===== config.mk =====
export PLATFORM = ihp-sg13g2
export DESIGN_NAME = hall98_fetch
export DESIGN_NICKNAME = d
export VERILOG_FILES = /design/src/rtl/hall98_fetch.sv
export SDC_FILE = /design/constraint.sdc
export NUM_CORES = 1
export LEC_CHECK = 0
export ABC_AREA = 1
export BUFFER_PORTS_ARGS = -buffer_cell sg13g2_buf_4
export CORE_AREA = 35 35 297 300
export CTS_BUF_LIST = sg13g2_buf_8 sg13g2_buf_16
export DETAILED_ROUTE_END_ITERATION = 8
export DIE_AREA = 0 0 332 335
export GPL_ROUTABILITY_DRIVEN = 1
export PLACE_DENSITY = 0.87
export SYNTH_ARGS = -nofsm -noshare
export SYNTH_HDL_FRONTEND = slang
export SYNTH_SLANG_ARGS = --single-unit

===== constraint.sdc =====
create_clock -name iclock -period 2.9 [get_ports iclock]
set_input_delay 0.58 -clock iclock [delete_from_list [all_inputs] [get_ports iclock]]
set_output_delay 0.58 -clock iclock [all_outputs]
set_load 0.005 [all_outputs]

===== src/rtl/hall98_fetch.sv =====
// hall98_fetch: loadable program sequencer driving the hall98 core instruction interface.
// Define HALL98_FETCH_GAP_EN to zero opcode/re/n during every FETCH cycle.
module hall98_fetch #(
  parameter int DEPTH       = 16,
  parameter int AW          = 4,
  parameter int HOLD_CYCLES = 50
) (
  input  logic          iclock,
  input  logic          irst_n,
  input  logic          prog_we,
  input  logic [AW-1:0] prog_addr,
  input  logic [27:0]   prog_wdata,
  input  logic          start,
  output logic [31:0]   opcode,
  output logic [31:0]   re,
  output logic [31:0]   n,
  output logic          flag,
  output logic          busy,
  output logic          done,
  output logic          err,
  output logic [AW-1:0] pc
);
  localparam int CW = HOLD_CYCLES > 1 ? $clog2(HOLD_CYCLES) : 1;
  typedef enum logic [1:0] {IDLE, FETCH, ISSUE, DONE} state_t;
  state_t state_q, state_d;
  logic [27:0] mem [DEPTH];
  logic [27:0] ent;
  logic legal, term;
  logic start_q, start_d, flag_q, flag_d, err_q, err_d;
  logic [31:0] op_q, op_d, re_q, re_d, n_q, n_d;
  logic [CW-1:0] cnt_q, cnt_d;
  logic [AW-1:0] pc_q, pc_d;
  always_ff @(posedge iclock)
    if (prog_we && state_q == IDLE) mem[prog_addr] <= prog_wdata;
  assign ent   = mem[pc_q];
  assign legal = ent[7:0] >= 8'h45 && ent[7:0] <= 8'h4A;
  assign term  = ent[7:0] == 8'h00;
  always_comb begin
    state_d = state_q;
    start_d = start && state_q == IDLE;
    pc_d    = pc_q;
    cnt_d   = cnt_q;
    flag_d  = flag_q;
    err_d   = err_q;
    op_d    = op_q;
    re_d    = re_q;
    n_d     = n_q;
    case (state_q)
      IDLE: if (start_q) begin
        pc_d    = '0;
        flag_d  = 1'b0;
        err_d   = 1'b0;
        state_d = FETCH;
      end
      FETCH: if (legal) begin
        op_d    = {24'b0, ent[7:0]};
        re_d    = {28'b0, ent[11:8]};
        n_d     = {{16{ent[27]}}, ent[27:12]};
        cnt_d   = CW'(HOLD_CYCLES - 1);
        state_d = ISSUE;
      end else begin
        err_d   = err_q | ~term;
        state_d = DONE;
      end
      ISSUE: if (cnt_q != '0) cnt_d = cnt_q - 1'b1;
        else if (pc_q != AW'(DEPTH - 1)) begin
          pc_d    = pc_q + 1'b1;
          state_d = FETCH;
        end else state_d = DONE;
      default: state_d = IDLE;
    endcase
    // flag and the zeroed outputs appear on the same edge that enters DONE
    if (state_d == DONE) begin
      flag_d = 1'b1;
      op_d   = '0;
      re_d   = '0;
      n_d    = '0;
    end
`ifdef HALL98_FETCH_GAP_EN
    if (state_d == FETCH) begin
      op_d = '0;
      re_d = '0;
      n_d  = '0;
    end
`endif
  end
  always_ff @(posedge iclock)
    if (!irst_n) begin
      state_q <= IDLE;
      start_q <= 1'b0;
      pc_q    <= '0;
      cnt_q   <= '0;
      flag_q  <= 1'b0;
      err_q   <= 1'b0;
      op_q    <= '0;
      re_q    <= '0;
      n_q     <= '0;
    end else begin
      state_q <= state_d;
      start_q <= start_d;
      pc_q    <= pc_d;
      cnt_q   <= cnt_d;
      flag_q  <= flag_d;
      err_q   <= err_d;
      op_q    <= op_d;
      re_q    <= re_d;
      n_q     <= n_d;
    end
  assign opcode = op_q;
  assign re     = re_q;
  assign n      = n_q;
  assign flag   = flag_q;
  assign err    = err_q;
  assign pc     = pc_q;
  assign busy   = state_q != IDLE;
  assign done   = state_q == DONE;
endmodule


# [After elaboration in Yosys (flattened, before gate mapping)]
# Memories as Yosys holds them, arrays and structs flattened. A register that Yosys moved wholly into a read port is not among the register bits.
# Index checks and enable logic that the tools add are counted.
[op_classes] add_sub_neg=2 n_eq_ne=11 n_bitwise=3 n_reduce_logical=18 n_mux=21 n_lt_le_gt_ge=2
[ops] operator="4-bit 2-to-1 mux" n=5
[ops] operator="6-bit 2-to-1 mux" n=2
[ops] operator="2-bit != test (second input constant)" n=6
[ops] operator="6-bit case mux with 2 select lines" n=1
[ops] operator="2-bit nonzero test" n=6
[ops] operator="8-bit by 7-bit greater-or-equal comparator with 1-bit output (second input constant)" n=1
[ops] operator="8-bit by 7-bit <= comparator with 1-bit output (second input constant)" n=1
[ops] operator="8-bit logical NOT" n=1
[ops] operator="4-bit case mux with 2 select lines" n=1
[ops] operator="1-bit 2-to-1 mux" n=7
[ops] operator="2-bit == test (second input constant)" n=3
[ops] operator="2-bit 2-to-1 mux" n=3
[ops] operator="2-bit case mux with 3 select lines" n=1
[ops] operator="3-bit AND reduction" n=2
[ops] operator="6-bit nonzero test" n=1
[ops] operator="6-bit by 1-bit subtractor with 6-bit output (second input constant)" n=1
[ops] operator="4-bit by 1-bit adder with 4-bit output (second input constant)" n=1
[ops] operator="4-bit != test (second input constant)" n=1
[ops] operator="2-bit AND reduction" n=2
[ops] operator="4-bit AND reduction" n=1
[ops] operator="1-bit logical AND" n=3
[ops] operator="2-bit by 1-bit == test with 1-bit output (second input constant)" n=1
[ops] operator="2-bit logical NOT" n=1
[ops] operator="1-bit inverter" n=2
[ops] operator="other kinds (3)" n=3
[totals] word_cells=67 regBits=43 in_bits=36 out_inout_bits=104 ram_bits=448 memories=1
[mem_list] name="mem" words=16 width=28 rd=1 rd_clocked_by_memory_dff=1 write_ports=1 line_no="26" source="logic [27:0] mem [DEPTH];"

# [Longest topological paths before layout]
# Gate-level depths: netlist (run 1).
[logic_depth] depth_word=7 depth_mapped=20

# [Least setup slack after synthesis (run 1)]
# OpenSTA, ideal clock, no wires.
[synth_path] kind="register -> register" startpoint="register with a tool-made name" endpoint="register n_q[5] (netlist: n[5])" n_path_buf=7 stages_incl_launch_ff=19 arrival_time_ns=1.515 required_time_ns=2.782 path_slack_ns=1.267 cell_sequence="dfrbpq_1 -> buf_8 -> buf_16 -> buf_16 -> buf_16 -> buf_16 -> o21ai_1 -> nand2_1 -> nor2b_1 -> nor2_2 -> nand2_2 -> nor2_2 -> nand2_2 -> nor2_2 -> nand3_1 -> buf_4 -> buf_4 -> o21ai_1 -> nor2b_2"
[synth_lines] element="end signal: assignment" line_no="107" source="n_q <= n_d;"
[synth_lines] element="end: declaration" line_no="30" source="logic [31:0] op_q, op_d, re_q, re_d, n_q, n_d;"

==> results.txt, run 1 <==
----------------------------------------------------
[Timing]
  Highest Clock Rate ... 386.3 MHz
  Measured slew at the worst slew-check pin ... about 0.42 ns
  Fin. max-slew vios ... 0
  Hold violation total from the final report ... 0
  Max-fanout violation count ... 1
  Setup skew after layout ... 0.006282 ns
  Worst hold margin ... between 0.2 and 0.3 ns
  Setup total negative slack ... 0 ns
  Number of endpoints failing setup at the final stage ... 0
  Part of the cycle the worst path needs ... between 80% and 90%
  Clock period minus final worst setup slack ... 2.589 ns
  Final WS setup ... 0.3113 ns
  Max_slew headroom ... 83.15%
  Unrepaired setup endpoints after global routing ... no

[Drt]
  Routed Wire Length ... 99.61 mm
  DR WL/cell ... between 20 and 30 um
  Iteration-0 DRC Markers ... 1,742
  Via-per-instance ratio ... 6.110
  Post-detailed-route DRC marker count ... 0
  Total vias in the final route ... between 20,000 and 25,000
  Length of the first detailed-routing pass in iterations ... 5
  Remaining number of nets flagged by the antenna check after routing ... 0

[Global route]
  Vias in the first global route ... between 20,000 and 25,000
  Wire length of the first global-routing pass ... about 150 mm
  Antenna violations before repair ... 0
  Metal2 usage in global routing ... around 30%
  Metal4 usage ... 0.7433%
  Most congested layer reported by global routing ... Metal2
  Metal3 usage in global routing ... 16.10%
  Total Routing Usage GR ... 11.35%
  Overall overflow remaining after global route ... 0
  Pin count of the biggest net entering global routing ... 17

[Setup path]
  Sort of element at the start of the critical path ... register
  Worst path max stage delay ... 0.27 ns
  Required time of the worst setup path ... roughly 3.2 ns
  Slowest library cell on the worst path ... sg13g2_dfrbpq_1
  Most used cell, CP ... sg13g2_buf_1
  Capturing element type of the critical path ... register
  Critical path, cell by cell ... buf_1 -> buf_1 -> buf_1 -> nand2_1 -> a21oi_1 -> nand2b_1 -> nor2b_1 -> nor2_1 -> nand2_2 -> a21oi_1 -> nor2_2 -> nand3_1 -> buf_1 -> buf_1 -> o21ai_1 -> nor2b_2
  Setup slack, reg-to-reg ... 0.31 ns
  Worst reg-to-reg path cell count ... 16
  Arrival time at the worst endpoint ... 2.86 ns
  Category of the most critical setup path ... register to register
  Maximum fanout count along the critical path ... 8

[Clock network]
  TritonCTS Sinks ... a little under 500
  Number of buffers added for setup after CTS ... 0
  Clock-pin transition on the worst setup and hold timing paths ... 0.02 ns
  Level count of the clock H-tree ... 4
  Post-CTS Hold Buffers ... 0
  Root buffer cell ... sg13g2_buf_8
  Maximum number of buffers from clock root to sink ... 3
  Post-cts repair resize count ... 0
  Worst-skew pair later-pin latency ... 0.40 ns
  Total clock buffers created by CTS ... 79
  Clock tree from TritonCTS ... built

[Synthesis]
  Number of unique standard cell types used by synthesis ... 32
  Netlist area before placement ... 44,150 um^2
  Warnings, synthesis ... 1
  Sequential cell area fraction in the yosys report ... 54.93%
  Gate Count Post-Synth ... 2,825
  Library cell with the largest summed area after synthesis ... sg13g2_dfrbpq_1
  Area share of the largest cell type after synthesis ... 54.93%
  Main area contributors after synthesis ... sg13g2_dfrbpq_1 (55%), sg13g2_o21ai_1 (13%), sg13g2_nand2_1 (9.7%)
  Flip-flop and latch count after synthesis ... slightly below 500
  Mean Syn Cell Area ... 15.63 um^2

[Floorplan]
  Tap cell instance count ... 0
  Site Rows ... 69
  Initial core utilization ... 64.71%
  Number of ports placed on the die boundary ... 140
  Core area ... 68,230 um^2
  Height of the chip ... 335 um
  Horizontal die dimension ... about 330 um
  Area of the die ... approximately 110,000 um^2

[Cells and area]
  Share of cells above drive strength 1 ... 7.069%
  Final Net Count ... 3,628
  Final-layout fill cell count ... 2,693
  Final instance area ... about 53,000 um^2
  P&R area growth vs syn ... 19.18%
  Antenna Diode Count ... 0

[Run status]
  Violations in the final reports ... max-fanout violations
  Result of the run ... finished with violations

[Min path]
  Worst min-delay path class ... register to register
  Cells on Worst Hold Path ... 2

[Power]
  Pwr dens ... 458.5 nW/um^2
  Static leakage power ... 1359 nW
  Peak ir drop on the vdd network ... 0.01047 V

[Placement]
  Post-detailed-placement cell area ... roughly 49,000 um^2
  Final GP Congestion ... 0.5137
  HPWL after DPL ... 73.96 mm
  Buffers added on ports ... slightly below 90
  Placement-stage worst setup slack ... ~0.47 ns

[Job]
  Max-capacitance violation count ... 0

----------------------------------------------------
power breakdown:
group	internal (mW)	total, mW	switching, mW
clock network	4.03	6.08	2.05
logic	1.59	3.97	2.39
registers	13.0	14.1	1.04
synthesized netlist by cell type (all sizes together):
library cell,instances
a21o,2
a21oi,172
a221oi,3
a22oi,7
and2,16
buf,299
dfrbpq,495
inv,194
mux2,2
nand2,609
nand2b,83
nand3,193
nand3b,13
nor2,57
nor2b,46
nor3,11
nor4,1
o21ai,618
tiehi,1
tielo,1
xnor2,2
flip-flops by register name, summed over array words and instances, names as in the netlist, named ones only:
signal,cells
cnt_q,6
err,1
flag,1
mem,448
n,16
opcode,8
pc,4
re,4
start_q,1
state_q,2
metal layers:
metal / vias to the layer above / part of all wire, % / wire, um
Metal1: 10590 / - / -
Metal2: 10167 / 53 / 52460
Metal3: 1180 / 39 / 39230
Metal4: 15 / 7.9 / 7847
Metal5: - / 0.082 / 82
final cells by class:
cell class / count / area [um^2] / area share, %
timing repair buffer: 440 / 3877 / 7.369
sequential: 495 / 24250 / 46.09
clock buffer: 81 / 3652 / 6.942
multi-input combinational: 1835 / 15780 / 29.99
inverter: 194 / 1080 / 2.052
tie: 547 / 3970 / 7.545
clock inverter: 1 / 5.443 / 0.01035
metrics by stage:
stage / instances / utilization [%] / total power, mW
final: 3593 / 77.11 / 24.13
after global routing: 3593 / 77.11 / 24.99
after CTS: 3593 / 77.11 / 24.02
after detailed placement: 3511 / 71.75 / 17.88
after global placement: 3511 / 71.75 / 17.53
after floorplan: 3370 / - / 16.57
worst max-delay path: cells and delay by family (launching register included):
family | cells | cell delay [ns]
flops | 1 | 0.27
simple gates | 8 | 0.90
compound gates | 3 | 0.34
buf+inv | 5 | 0.96
final timing paths:
check,from,to
worst max-delay path,register,n[11]$_SDFFE_PP0P_
worst min-delay path,mem[12][13]$_DFFE_PP_,mem[12][13]$_DFFE_PP_
worst max register to register,register,n[11]$_SDFFE_PP0P_
worst min register to register,mem[12][13]$_DFFE_PP_,mem[12][13]$_DFFE_PP_
cells in the final DEF, fill, tap and decap left out, drive strengths merged, types with 3 or more instances in the layout:
master and n:
nand3 193, nor3 11, dfrbpq 495, a21oi 172, and2 16, nor2 57, nor2b 46, tielo 52
nand2b 83, a221oi 3, buf 521, nand3b 13, tiehi 495, o21ai 618, nand2 609, a22oi 7
inv 195
kinds of logic (layout without fill, tap and decap cells):
logic type	Yosys count	after routing	share of synthesized area, %
XOR/XNOR	2	2	0.06575
flip-flops	495	495	54.93
multiplexers	2	2	0.08219
other	2	547	0.03288
AO/OA/AOI/OAI	802	802	16.64
AND/OR/NAND/NOR	1029	1029	18.96
buffers and inverters	493	716	9.296
(Power assumes the default switching activity.)
==> run 2, diff against run 1 <==
Settings changed: CORE_AREA 35 35 297 300 to 35 35 337 265, DIE_AREA 0 0 332 335 to 0 0 372 300.
Clock period 2.9 ns to 3.15 ns, I/O delays scaled along.
==> run 2 against run 1 <==
The run still ends with max-fanout violations unresolved. Die area increased by 0.34%. Hold slack got worse by 0.0012 ns. Wire length increased by 4.2%. Design area about the same. Critical path depth is 4 higher. Non-clock buffer count decreased by 6. Cell count is 0.17% lower. Core utilization decreased by 0.35 points. Largest cell class unchanged.
==> results.txt, run 2 (same netlist as run 1, synthesis figures left out) <==
----------------------------------------------------
[Run status]
  Result of the run ... finished with violations
  Violations in the final reports ... max-fanout violations

[Clock network]
  Clock tree from TritonCTS ... built
  Total clock buffers created by CTS ... ~80
  Root buffer cell ... sg13g2_buf_16
  Clock-pin transition on the worst setup and hold timing paths ... 0.02 ns
  Level count of the clock H-tree ... 4
  TritonCTS Sinks ... 495
  Maximum number of buffers from clock root to sink ... 3
  Post-cts repair resize count ... 0
  Number of buffers added for setup after CTS ... 0
  Post-CTS Hold Buffers ... 0
  Worst-skew pair later-pin latency ... 0.32 ns

[Global route]
  Total Routing Usage GR ... a little under an eighth
  Metal3 usage in global routing ... 18.30%
  Metal2 usage in global routing ... approximately 29%
  Most congested layer reported by global routing ... Metal2
  Metal4 usage ... about 1.2%
  Wire length of the first global-routing pass ... 155.8 mm
  Vias in the first global route ... 21,345
  Antenna violations before repair ... 0
  Overall overflow remaining after global route ... 0
  Pin count of the biggest net entering global routing ... 17

[Drt]
  Length of the first detailed-routing pass in iterations ... 6
  Remaining number of nets flagged by the antenna check after routing ... 0
  Routed Wire Length ... 103.8 mm
  Post-detailed-route DRC marker count ... 0
  Total vias in the final route ... 22,210
  Iteration-0 DRC Markers ... 1,865
  DR WL/cell ... about 29 um
  Via-per-instance ratio ... about 6.2

[Floorplan]
  Initial core utilization ... 64.48%
  Area of the die ... around 110,000 um^2
  Number of ports placed on the die boundary ... 140
  Height of the chip ... 300 um
  Tap cell instance count ... 0
  Horizontal die dimension ... about 370 um
  Core area ... 68,480 um^2
  Site Rows ... 60

[Timing]
  Max-fanout violation count ... 1
  Number of endpoints failing setup at the final stage ... 0
  Fin. max-slew vios ... 0
  Final WS setup ... about 0.43 ns
  Setup skew after layout ... 0.007544 ns
  Setup total negative slack ... 0 ns
  Part of the cycle the worst path needs ... a little under nine tenths
  Worst hold margin ... 0.2866 ns
  Max_slew headroom ... 83.67%
  Measured slew at the worst slew-check pin ... between 0.4 and 0.5 ns
  Highest Clock Rate ... roughly 370 MHz
  Unrepaired setup endpoints after global routing ... no
  Hold violation total from the final report ... 0
  Clock period minus final worst setup slack ... 2.716 ns

[Cells and area]
  Utilization after layout ... 76.76%
  Commonest non-fill, non-tap cells in the layout ... sg13g2_o21ai_1 (618), sg13g2_nand2_1 (592), sg13g2_dfrbpq_1 (495), sg13g2_tiehi (495), sg13g2_buf_1 (337)
  Largest Register ... mem
  Final instance area ... 52,570 um^2
  P&R area growth vs syn ... 19.06%
  Antenna Diode Count ... 0
  Share of cells above drive strength 1 ... 6.802%
  Max reg flops ... 448
  Most common library cell in the layout ignoring fill and taps ... sg13g2_o21ai_1
  Final Net Count ... 3,622

[Setup path]
  Crit Reg-Reg Endpoint ... n[4]$_SDFFE_PP0P_
  Worst reg-to-reg path cell count ... 20
  Capturing element type of the critical path ... register
  WP buf/inv ... 5
  Sort of element at the start of the critical path ... register
  Setup slack, reg-to-reg ... ~0.43 ns
  Worst path max stage delay ... 0.27 ns
  Arrival time at the worst endpoint ... 2.89 ns
  Category of the most critical setup path ... register to register
  Most used cell, CP ... sg13g2_nand2_2
  Slowest library cell on the worst path ... sg13g2_dfrbpq_1
  Dominant delay contributor by cell family on the critical path ... simple AND/OR/NAND/NOR gates
  Maximum fanout count along the critical path ... 8
  Required time of the worst setup path ... roughly 3.3 ns
  Critical path, cell by cell ... inv_2 -> buf_1 -> buf_1 -> nor2_1 -> nand2_1 -> nand3_1 -> nand2_1 -> nor2b_1 -> nor2_1 -> nand2_2 -> nand2_2 -> nand2_1 -> nand3_1 -> nand2_2 -> nand3_1 -> nand2_2 -> nand2_2 -> buf_1 -> buf_1 -> nor2b_1

[Placement]
  Placement-stage worst setup slack ... approximately 0.6 ns
  Buffers added on ports ... 87
  Post-detailed-placement cell area ... 48,890 um^2
  Final GP Congestion ... 0.5429
  HPWL after DPL ... roughly 77 mm

[Min path]
  Worst min-delay path class ... register to register
  Worst hold path startpoint ... mem[12][25]$_DFFE_PP_
  Cells on Worst Hold Path ... 2
  End point of the most critical hold path ... mem[12][25]$_DFFE_PP_

[Power]
  Peak ir drop on the vdd network ... 0.008566 V
  Static leakage power ... 1354 nW
  Pwr dens ... 425.6 nW/um^2

[Job]
  Max-capacitance violation count ... 0

----------------------------------------------------
==> run 2: area by class of cell <==
type | count | area [um^2]
clock buffer | 81 | 3674
clock inverter | 1 | 5.443
fill | 2831 | 15910
inverter | 194 | 1080
multi-input combinational | 1835 | 15780
sequential | 495 | 24250
tie | 547 | 3970
timing repair buffer | 434 | 3805
==> run 2: where the power goes <==
group | internal [mW] | switching, mW | total, mW
clock network | 3.74 | 1.91 | 5.65
logic | 1.45 | 2.27 | 3.72
registers | 12.0 | 1.00 | 13.0
total | 17.2 | 5.18 | 22.4
==> run 2: worst max path at each step <==
stage / depth (start not counted) / start / endpoint / slack, ns
3_5_place_dp: 20 / register / re[2]$_SDFFE_PP0P_ / 0.61
5_1_grt: 20 / register / n[4]$_SDFFE_PP0P_ / 0.33
6_report: 20 / register / n[4]$_SDFFE_PP0P_ / 0.43
3_3_place_gp: 19 / register / n[4]$_SDFFE_PP0P_ / 0.73
4_1_cts: 20 / register / n[4]$_SDFFE_PP0P_ / 0.53
2_1_floorplan: 18 / register / n[5]$_SDFFE_PP0P_ / 1.52
==> run 2: layer usage <==
layer | part of all wire (%) | wire length, um | up-vias
Metal5 | 0.15 | 153 | -
Metal4 | 8.5 | 8842 | 36
Metal3 | 43 | 44520 | 1302
Metal2 | 48 | 50320 | 10297
Metal1 | - | - | 10575
==> run 2: worst reg2reg max path, delay by kind of cell (launching register included) <==
kind / cells / stage delay (ns)
buffers and inverters: 5 / 0.95
flip-flops: 1 / 0.27
AND/OR/NAND/NOR: 15 / 1.37
==> run 2: through the flow <==
stage                     instances  power, mW
final                          3587      22.37
after global routing           3587      23.14
after CTS                      3587      22.24
after detailed placement       3505      16.55
after global placement         3505      16.21
after floorplan                3370      15.26
==> run 3, diff against run 2 <==
Settings changed: CORE_AREA 35 35 337 265 to 35 35 420 327, DIE_AREA 0 0 372 300 to 0 0 455 362, PLACE_DENSITY 0.87 to default.
==> run 3 against run 2 <==
The flow still finishes with violations (max-fanout violations). Die area rose by 48%. Clock skew fell by 0.0011 ns. Sequential cell count unchanged. Total power decreased by 1.4%. Via count shrank 11%. Wire length down 7.3%. Design area grew 0.26%. Combinational power shrank 5.9%. Critical path depth down 4. Cell count grew 0.17%. Non-clock buffer count up 6. Sequential power hardly changed.
==> results.txt, run 3 (same netlist as run 1, synthesis figures left out) <==
----------------------------------------------------
[Timing]
  Setup skew after layout ... 0.006431 ns
  Measured slew at the worst slew-check pin ... 0.5097 ns
  Highest Clock Rate ... roughly 380 MHz
  Part of the cycle the worst path needs ... 82.97%
  Setup total negative slack ... 0 ns
  Max-fanout violation count ... 1
  Number of endpoints failing setup at the final stage ... 0
  Hold violation total from the final report ... 0
  Clock period minus final worst setup slack ... 2.614 ns
  Fin. max-slew vios ... 0
  Max_slew headroom ... 79.67%
  Unrepaired setup endpoints after global routing ... no

[Drt]
  Max Used Layer ... Metal5
  Iteration-0 DRC Markers ... around 900
  Length of the first detailed-routing pass in iterations ... 5
  Routed Wire Length ... 96.23 mm
  Remaining number of nets flagged by the antenna check after routing ... 0
  Post-detailed-route DRC marker count ... 0
  DR WL/cell ... 26.78 um
  Metal4 routed WL ... 2.375 mm
  Metal3 wire len ... 47.68 mm
  Total vias in the final route ... 19,811
  Detailed-routing wirelength on Metal2 ... 46.15 mm
  Via-per-instance ratio ... around 5.5

[Setup path]
  Critical path, cell by cell ... buf_1 -> buf_1 -> buf_1 -> a21oi_1 -> o21ai_1 -> nand3_1 -> nand2_1 -> o21ai_1 -> inv_1 -> nand2_2 -> nor2_2 -> nand3_1 -> buf_8 -> buf_1 -> o21ai_1 -> nor2b_2
  Sort of element at the start of the critical path ... register
  Maximum fanout count along the critical path ... 8
  Capturing element type of the critical path ... register
  Slowest library cell on the worst path ... sg13g2_nand3_1
  Most used cell, CP ... sg13g2_buf_1
  Required time of the worst setup path ... 3.35 ns
  Category of the most critical setup path ... register to register
  Arrival time at the worst endpoint ... 2.81 ns
  Dominant delay contributor by cell family on the critical path ... buffers and inverters
  WP buf/inv ... 6
  Worst path max stage delay ... 0.33 ns

[Floorplan]
  Core area ... around 110,000 um^2
  Initial core utilization ... 39.92%
  Horizontal die dimension ... 455 um
  Tap cell instance count ... 0
  Number of ports placed on the die boundary ... 140
  Area of the die ... 164,700 um^2
  Height of the chip ... 362 um
  Site Rows ... 76

[Clock network]
  Maximum number of buffers from clock root to sink ... 3
  Total clock buffers created by CTS ... 79
  Level count of the clock H-tree ... 4
  TritonCTS Sinks ... roughly 500
  Number of buffers added for setup after CTS ... 0
  Post-cts repair resize count ... 0
  Worst-skew pair later-pin latency ... 0.32 ns
  Post-CTS Hold Buffers ... 0
  Root buffer cell ... sg13g2_buf_16
  Clock-pin transition on the worst setup and hold timing paths ... 0.02 ns
  Clock tree from TritonCTS ... built

[Cells and area]
  Commonest non-fill, non-tap cells in the layout ... sg13g2_o21ai_1 (618), sg13g2_nand2_1 (592), sg13g2_dfrbpq_1 (495), sg13g2_tiehi (495), sg13g2_buf_1 (318)
  Final instance area ... ~53,000 um^2
  Most common library cell in the layout ignoring fill and taps ... sg13g2_o21ai_1
  Post-Layout Cell Count ... ~3,600
  P&R area growth vs syn ... 19.37%
  Share of cells above drive strength 1 ... 7.487%
  Final Net Count ... 3,628
  Antenna Diode Count ... 0
  Max reg flops ... between 400 and 500
  Largest Register ... mem

[Global route]
  Wire length of the first global-routing pass ... 143.7 mm
  Total Routing Usage GR ... 7.408%
  Vias in the first global route ... between 20,000 and 25,000
  Antenna violations before repair ... 0
  Pin count of the biggest net entering global routing ... 17
  Overall overflow remaining after global route ... 0

[Placement]
  Buffers added on ports ... 87
  HPWL after DPL ... 73.96 mm
  Placed Cells incl. Taps ... 3,511
  Final GP Congestion ... 0.5012
  Post-detailed-placement cell area ... 49,020 um^2

[Power]
  Tot Pwr ... between 20 and 25 mW
  Static leakage power ... 3902 nW
  Peak ir drop on the vdd network ... ~0.010 V
  Pwr dens ... between 400 and 500 nW/um^2

[Job]
  Max-capacitance violation count ... 0

[Run status]
  Violations in the final reports ... max-fanout violations
  Result of the run ... finished with violations

[Min path]
  Worst min-delay path class ... register to register

----------------------------------------------------
## run 3: cell count changes in the layout (fill, tap and decap cells not counted)
cell | before | now
sg13g2_buf_1 | 337 | 318
sg13g2_buf_2 | 9 | 27
sg13g2_buf_8 | 0 | 1
sg13g2_buf_4 | 88 | 94
## run 3: path summary, 6_finish.rpt
path | startpoint | endpoint | slack, ns | cells past startpoint
hold / removal | mem[14][10]$_DFFE_PP_ | mem[14][10]$_DFFE_PP_ | 0.28 | 2
hold reg to reg | mem[14][10]$_DFFE_PP_ | mem[14][10]$_DFFE_PP_ | 0.28 | 2
setup reg to reg | register | re[2]$_SDFFE_PP0P_ | 0.54 | 16
setup / recovery | register | re[2]$_SDFFE_PP0P_ | 0.54 | 16
## run 3: routing by layer
layer / track usage, % / vias to the layer above
Metal5: 0 / -
Metal1: - / 10586
Metal2: 16.11 / 8875
Metal4: 0.04491 / 2
Metal3: 13.63 / 348
## run 3: where the power goes
part	internal [mW]	total, mW	switching [mW]
logic	1.46	3.50	2.04
clock network	3.74	5.67	1.93
registers	12.0	12.9	0.891
## run 3: stage by stage
step	hold slack [ns]	setup WS [ns]	utilization, %
floorplan	0.2657	1.517	-
global placement	0.2758	0.6079	44.33
detailed placement	0.2795	0.5621	44.33
CTS	0.2878	0.5569	47.65
global route	0.2961	0.3203	47.65
finish	0.2812	0.5365	47.65
## run 3: final cells by class
type,instances,area [um^2]
timing repair buffer,440,3941
clock inverter,1,5.443
sequential,495,24250
fill,6503,57890
inverter,194,1080
multi-input combinational,1835,15780
tie,547,3970
clock buffer,81,3674
## run 3: worst reg2reg max path: cells and delay by family, from the launching register on
family,cells,stage delay (ns)
AO/OA/AOI/OAI,4,0.47
buffers and inverters,6,1.01
flip-flops,1,0.28
AND/OR/NAND/NOR,6,0.74
